===== config.mk =====
export PLATFORM = ihp-sg13g2
export DESIGN_NAME = scan_imem_loader
export DESIGN_NICKNAME = d
export VERILOG_FILES = /design/src/rtl/scan_imem_loader.sv
export SDC_FILE = /design/constraint.sdc
export NUM_CORES = 1
export LEC_CHECK = 0
export BUFFER_PORTS_ARGS = -buffer_cell sg13g2_buf_1
export CAP_MARGIN = 20
export CORE_UTILIZATION = 45
export DETAILED_ROUTE_END_ITERATION = 16
export GPL_TIMING_DRIVEN = 0
export PLACE_DENSITY = 0.7
export SLEW_MARGIN = 5
export SYNTH_ARGS = -nofsm -noshare
export SYNTH_HDL_FRONTEND = slang
export SYNTH_SLANG_ARGS = --single-unit

===== constraint.sdc =====
create_clock -name clk -period 4.2 [get_ports clk]
set_input_delay 0.84 -clock clk [delete_from_list [all_inputs] [get_ports clk]]
set_output_delay 0.84 -clock clk [all_outputs]
set_load 0.1 [all_outputs]

===== src/rtl/scan_imem_loader.sv =====
// Scan-chain responder: deserializes a 64-bit header plus data words into IMEM writes, or streams IMEM words out on scan_out.
// Define SCAN_CHECKSUM_EN to drive scan_chk with a running XOR of every written word; otherwise scan_chk is 0.
module scan_imem_loader #(
    parameter int ADDR_W    = 32,
    parameter int ADDR_STEP = 4,
    parameter int COUNT_W   = 31
) (
    input  logic              clk,
    input  logic              Rst,
    input  logic              scan_en,
    input  logic              scan_in,
    output logic              scan_out,
    output logic              mem_we,
    output logic              mem_re,
    output logic [ADDR_W-1:0] mem_addr,
    output logic [31:0]       mem_wdata,
    input  logic [31:0]       mem_rdata,
    output logic              core_stall,
    output logic              busy,
    output logic [31:0]       scan_chk
);
    typedef enum logic [2:0] {IDLE, HDR, DATA_WR, RD_FETCH, RD_SHIFT, DONE} state_t;

    localparam logic [ADDR_W-1:0] STEP = ADDR_W'(ADDR_STEP);

    state_t             state, state_next;
    logic [5:0]         bit_cnt, bit_cnt_next;
    logic [62:0]        hdr, hdr_next;
    logic [30:0]        word, word_next;
    logic [30:0]        shreg, shreg_next;
    logic [COUNT_W-1:0] count, count_next;
    logic [ADDR_W-1:0]  addr, addr_next, mem_addr_next;
    logic [31:0]        mem_wdata_next;
    logic               scan_out_next, mem_we_next, mem_re_next;
    logic               busy_next, core_stall_next;

    // The bit arriving this cycle completes the header/word, so decisions use it directly.
    logic [63:0]        hdr_full;
    logic [31:0]        word_full;
    logic               hdr_op;
    logic [COUNT_W-1:0] hdr_n;
    logic [ADDR_W-1:0]  hdr_a;

    assign hdr_full  = {scan_in, hdr};
    assign word_full = {scan_in, word};
    assign hdr_op    = hdr_full[0];
    assign hdr_n     = hdr_full[1 +: COUNT_W];
    assign hdr_a     = hdr_full[32 +: ADDR_W];

    always_comb begin
        state_next     = state;
        bit_cnt_next   = bit_cnt;
        hdr_next       = hdr;
        word_next      = word;
        shreg_next     = shreg;
        count_next     = count;
        addr_next      = addr;
        mem_addr_next  = mem_addr;
        mem_wdata_next = mem_wdata;
        scan_out_next  = 1'b0;
        mem_we_next    = 1'b0;
        mem_re_next    = 1'b0;

        if (!scan_en) begin
            state_next   = IDLE;
            bit_cnt_next = '0;
        end else begin
            unique case (state)
                IDLE: begin
                    hdr_next     = hdr_full[63:1];
                    bit_cnt_next = 6'd1;
                    state_next   = HDR;
                end
                HDR: begin
                    hdr_next = hdr_full[63:1];
                    if (bit_cnt == 6'd63) begin
                        bit_cnt_next = '0;
                        count_next   = hdr_n;
                        addr_next    = hdr_a;
                        if (hdr_n == '0) begin
                            state_next = DONE;
                        end else if (hdr_op) begin
                            state_next = DATA_WR;
                        end else begin
                            state_next    = RD_FETCH;
                            mem_re_next   = 1'b1;
                            mem_addr_next = hdr_a;
                            addr_next     = hdr_a + STEP;
                        end
                    end else begin
                        bit_cnt_next = bit_cnt + 6'd1;
                    end
                end
                DATA_WR: begin
                    word_next = word_full[31:1];
                    if (bit_cnt == 6'd31) begin
                        mem_we_next    = 1'b1;
                        mem_addr_next  = addr;
                        mem_wdata_next = word_full;
                        addr_next      = addr + STEP;
                        count_next     = count - COUNT_W'(1);
                        bit_cnt_next   = '0;
                        if (count == COUNT_W'(1)) state_next = DONE;
                    end else begin
                        bit_cnt_next = bit_cnt + 6'd1;
                    end
                end
                RD_FETCH: begin
                    // First cycle: strobe is out. Second cycle: read data is valid and gets loaded.
                    if (bit_cnt == '0) begin
                        bit_cnt_next = 6'd1;
                    end else begin
                        shreg_next    = mem_rdata[31:1];
                        scan_out_next = mem_rdata[0];
                        bit_cnt_next  = '0;
                        state_next    = RD_SHIFT;
                    end
                end
                RD_SHIFT: begin
                    if (bit_cnt == 6'd31) begin
                        count_next   = count - COUNT_W'(1);
                        bit_cnt_next = '0;
                        if (count == COUNT_W'(1)) begin
                            state_next = DONE;
                        end else begin
                            shreg_next    = mem_rdata[31:1];
                            scan_out_next = mem_rdata[0];
                        end
                    end else begin
                        shreg_next    = {1'b0, shreg[30:1]};
                        scan_out_next = shreg[0];
                        bit_cnt_next  = bit_cnt + 6'd1;
                        // Prefetch so the next word's data lands exactly as bit 31 leaves.
                        if (bit_cnt == 6'd29 && count != COUNT_W'(1)) begin
                            mem_re_next   = 1'b1;
                            mem_addr_next = addr;
                            addr_next     = addr + STEP;
                        end
                    end
                end
                DONE:    state_next = DONE;
                default: state_next = IDLE;
            endcase
        end

        busy_next       = (state_next == HDR) || (state_next == DATA_WR) ||
                          (state_next == RD_FETCH) || (state_next == RD_SHIFT);
        core_stall_next = scan_en || (state_next != IDLE);
    end

    // NOTE: every register takes its next value with <=, so all of them update together at the edge.
    always_ff @(posedge clk or negedge Rst) begin
        if (!Rst) begin
            state      <= IDLE;
            bit_cnt    <= '0;
            hdr        <= '0;
            word       <= '0;
            shreg      <= '0;
            count      <= '0;
            addr       <= '0;
            mem_addr   <= '0;
            mem_wdata  <= '0;
            scan_out   <= 1'b0;
            mem_we     <= 1'b0;
            mem_re     <= 1'b0;
            busy       <= 1'b0;
            core_stall <= 1'b0;
        end else begin
            state      <= state_next;
            bit_cnt    <= bit_cnt_next;
            hdr        <= hdr_next;
            word       <= word_next;
            shreg      <= shreg_next;
            count      <= count_next;
            addr       <= addr_next;
            mem_addr   <= mem_addr_next;
            mem_wdata  <= mem_wdata_next;
            scan_out   <= scan_out_next;
            mem_we     <= mem_we_next;
            mem_re     <= mem_re_next;
            busy       <= busy_next;
            core_stall <= core_stall_next;
        end
    end

`ifdef SCAN_CHECKSUM_EN
    logic [31:0] chk;

    always_ff @(posedge clk or negedge Rst) begin
        if (!Rst) begin
            chk <= '0;
        end else if (state == IDLE && scan_en) begin
            chk <= '0;
        end else if (mem_we_next) begin
            chk <= chk ^ mem_wdata_next;
        end
    end

    assign scan_chk = chk;
`else
    assign scan_chk = '0;
`endif

endmodule

**Word level (Yosys, flattened, before mapping)**

Index checks and enable logic that the tools add are counted.

- Add/sub/neg operators: 4
- Multiply operators: 0
- Div/mod/pow operators: 0
- Order comparisons: 0
- Equality and inequality tests: 24
- Shift-type cells: 0
- Muxes and demuxes: 49
- Bitwise operators: 0
- Reduce and logical (&&, ||, !) cells: 21

Operators with widths:

| operator | count |
|---|---|
| $mux W32 | 12 |
| $pmux W32 S3 | 2 |
| $mux W31 | 5 |
| $pmux W31 S2 | 2 |
| $add A32 B3 Y32 const B | 2 |
| $eq A31 B1 Y1 const B | 1 |
| $logic_not A31 Y1 | 1 |
| $ne A31 B1 Y1 const B | 1 |
| $sub A31 B1 Y31 const B | 1 |
| $pmux W6 S4 | 1 |
| $mux W3 | 6 |
| $mux W6 | 3 |
| $mux W1 | 15 |
| $pmux W3 S5 | 1 |
| $ne A2 B2 Y1 const B | 7 |
| $eq A3 B2 Y1 const B | 4 |
| $eq A6 B5 Y1 const B | 2 |
| $eq A3 B3 Y1 const B | 3 |
| $reduce_and A4 Y1 | 2 |
| $reduce_and A8 Y1 | 1 |
| $add A6 B1 Y6 const B | 1 |
| $eq A3 B1 Y1 const B | 2 |
| $eq A6 B6 Y1 const B | 1 |
| $logic_not A6 Y1 | 1 |
| 13 further kinds | 21 |

- Bits in registers: 266
- Bits in latches: 0
- RAM bits: 0
- Memory bits (read-only): 0
- Input port bits: 36
- Output and inout port bits: 101
- Logic and storage cells: 112
- Memories kept: 0

**Longest topological paths before layout**

- Word-level depth: 9
- Gate-level depth with buffers: 12
- Depth with buffers taken out: 7

**Least setup slack after synthesis**

No wires, ideal clock.

- Path type: input to register
- Start: input scan_en
- End: register mem_addr[0]
- Setup time: 0.124 ns
- Data arrival time: 1.778 ns
- Required time: 4.076 ns
- Slack: 2.299 ns
- Stages: 8
- Path buffers: 4
- Cells stage by stage: buf_1 nand4_1 or2_1 buf_4 a21o_1 buf_8 buf_8 mux2_1

- Word-level cells in the longest chain between the ends: 1

Ends and longest elaborated chain:

| what | RTL line | source |
|---|---|---|
| from (decl) | 10 | `input logic scan_en,` |
| $reduce_and A8 Y1 (no source line) | n/a |  |
| to (signal assigned) | 176 | `mem_addr <= mem_addr_next;` |
| to (decl) | 15 | `output logic [ADDR_W-1:0] mem_addr,` |

No other way between the ends.
A chain may end at the register's enable or synchronous reset.

**Worst setup path after layout**

- Start: register hdr[30]
- End: register mem_addr[12]

- Word-level cells in the longest chain between the ends: 3

Ends and longest elaborated chain:

| what | RTL line | source |
|---|---|---|
| from (decl) | 28 | `logic [62:0] hdr, hdr_next;` |
| from (signal assigned) | 171 | `hdr <= hdr_next;` |
| $logic_not A31 Y1 | 80 | `if (hdr_n == '0) begin` |
| $ne A2 B2 Y1 (no source line) | n/a |  |
| $reduce_and A8 Y1 (no source line) | n/a |  |

No other way between the ends.

==> summary.md <==
| Metric | Value |
|---|---|
| Status | `completed` |
| Layout net count | `1705` |
| Proportion of layout cells with a drive suffix above 1 | `5.79%` |
| Largest area contributor in the netlist | `dfrbpq_1` |
| Worst endpoint required time | `4390 ps` |
| CTS resizes | `0` |
| Most frequent cells after synthesis | `dfrbpq_1 (266), mux2_1 (173), o21ai_1 (159)` |
| DIE AREA | `0.0722 mm^2` |
| H-tree depth | `3` |
| Min-delay src | `addr[0]` |
| Setup WS pre-CTS | `1570 ps` |
| Iteration-0 DRC Markers | `678` |
| Later-pin clock latency in the skew report | `310 ps` |
| Hold crit path type | `reg2reg` |
| ANT nets after route | `0` |
| Synth cell types | `34` |
| CTS Buf Count | `43` |
| Detail Route Metal3 WL | `23900 um` |
| DP Wirelength | `38100 um` |
| CTS tree | `done` |
| Number of global-route vias before repair | `11300` |
| Routability-driven placement congestion ratio | `0.528` |
| Worst EP arrival | `2690 ps` |
| Max_cap viols | `0` |
| Pwr per Cell Area | `250 mW/mm^2` |
| # rows | `61` |
| CP startpoint kind | `flop` |
| Tot GR Track Use | `9.02%` |
| Initial core utilization | `45.7%` |
| Largest net degree at the start of global routing | `9` |
| Prevailing post-synth register cell | `dfrbpq_1` |
| Root Buffer | `buf_8` |
| Least-Margin Pin Slew | `480 ps` |
| Start point of the critical path | `hdr[30]` |
| Setup Skew | `15.2 ps` |
| Setup violations, final | `0` |
| Final hold vios | `0` |
| DR vias/cell | `6.58` |
| Die Height | `269 um` |
| Max-slew violations | `0` |
| Area Overhead vs Synth | `15.8%` |
| Top cells by area, synth | `dfrbpq_1 (53%), mux2_1 (13%), o21ai_1 (5.9%)` |
| Global-route wire length before repair | `78100 um` |
| Fmax | `399 MHz` |
| Clock tree buffer depth | `3` |
| Tot Pwr | `0.00711 W` |
| Fill cells | `2885` |
| Max-fanout violation count | `0` |
| Synthesized cell area | `0.0246 mm^2` |
| CTS Hold Bufs | `0` |
| P_leak | `1770 nW` |
| ANT cells | `0` |
| TritonCTS Sinks | `266` |
| IO Pins | `137` |
| WS Path Type | `reg2reg` |
| #FFs+latches synth | `266` |
| Post-Layout Cell Count | `1674` |
| Peak VDD IR | `3.41 mV` |
| Sequential fraction of the synthesis area | `53.0%` |
| CP Max Fanout | `8` |
| Dpl cells | `1624` |
| Tap Cells | `0` |
| Ys Warns | `1` |
| Avg WL per Cell | `30.1 um` |
| Core area | `0.0538 mm^2` |
| Die X | `269 um` |
| Most frequent cell after synthesis | `dfrbpq_1` |
| Post-route minimum period | `2500 ps` |
| # Post-CTS Setup Buffers | `0` |
| Metal2 WL | `24200 um` |
| Grt ovf | `0` |
| Cells after Synth | `1374` |
| DRC viols | `0` |
| Worst R2R Start | `hdr[30]` |
| Routed WL | `50300 um` |
| WL Metal4 | `2240 um` |
| RSZ-0062 raised after global routing | `no` |
| Syn avg cell area | `17.9 um^2` |
| Rel. slew slack | `80.8%` |
| Setup crit end kind | `flop` |
| Reg clk slew, reported paths | `30 ps` |
| Top cell type's share of synthesized area | `53.0%` |
| I/O Buffers | `103` |
| Setup WS post-layout | `1700 ps` |
| Initial antenna violation count | `0` |
| Via count | `11000` |
| Drt pass-1 iters | `4` |
| Final Cycle Share | `59.6%` |
==> registers in the layout, indices dropped and copies added, names as in the netlist <==
signal and count:
hdr 63, addr 32, mem_addr 32, mem_wdata 32
count 31, shreg 31, word 31, bit_cnt 6
state 3, busy 1, core_stall 1, mem_re 1
mem_we 1, scan_out 1
==> power by group <==
group,switching [W],internal [W]
Clock,0.000775,0.00157
Sequential,0.0000932,0.00374
Combinational,0.000650,0.000280
Total,0.00152,0.00559
==> stage by stage <==
stage / instance area, um^2 / hold slack (ps) / setup TNS [ps] / util [%]
detailed placement: 26400 / 276 / 0 / 49.1
global placement: 25600 / 271 / -821690 / 47.5
floorplan: 24800 / 261 / 0 / -
finish: 28500 / 283 / 0 / 52.9
global route: 28500 / 293 / 0 / 52.9
CTS: 28500 / 283 / 0 / 52.9
==> layout by cell type, fill, tap and decap left out, types with 11 or more instances in the layout <==
cell,count
a21o_1,17
a21oi_1,101
a22oi_1,24
and2_1,53
buf_1,339
buf_16,41
buf_2,30
buf_8,13
dfrbpq_1,266
inv_1,46
mux2_1,173
nand2_1,111
nand2b_1,12
nand3_1,41
nand4_1,23
nor2_1,56
nor3_1,27
nor4_1,21
o21ai_1,159
or2_1,11
tielo,32
xnor2_1,13
xor2_1,13
==> area by class of cell <==
type / instances / area (um^2) / share of cell area (%)
Buffer: 159 / 1310 / 4.60
Sequential cell: 266 / 13000 / 45.8
Tie cell: 32 / 232 / 0.815
Inverter: 46 / 250 / 0.879
Timing Repair Buffer: 219 / 1590 / 5.58
Clock buffer: 50 / 2070 / 7.28
Multi-Input combinational cell: 902 / 10000 / 35.1
==> worst max-delay path, cell delays in order (launching register included) <==
cell and delay, ps:
dfrbpq_1 210, nor4_1 270, nand4_1 370, o21ai_1 330, buf_1 190, buf_1 220
a21o_1 180, buf_8 100, buf_8 80, buf_1 210, mux2_1 220
==> worst paths after layout <==
check,end,cells past startpoint,slack [ps]
worst max register to register,mem_addr[12],10,1700
min in group asynchronous,hdr[13],3,1160
worst min register to register,addr[0],2,280
max in group asynchronous,word[6],6,2200
worst max-delay path,mem_addr[12],10,1700
worst min-delay path,addr[0],2,280
==> cells by family (layout without fill, tap and decap cells) <==
family	count (synthesis)	after routing	synth area share, %
other cells	1	32	0.0295
flops	266	266	53.0
buf+inv	205	474	6.34
xor+xnor	26	26	1.53
simple gates	398	398	14.6
mux	173	173	12.8
compound gates	305	305	11.8
==> routing by layer <==
metal	vias to the layer above	share of wire (%)	track usage [%]
Metal1	5519	-	-
Metal2	5120	48	21.0
Metal3	359	47	15.3
Metal4	12	4.5	0.250
Metal5	-	0.072	0
No activity file was read; power rests on OpenSTA's default activity.
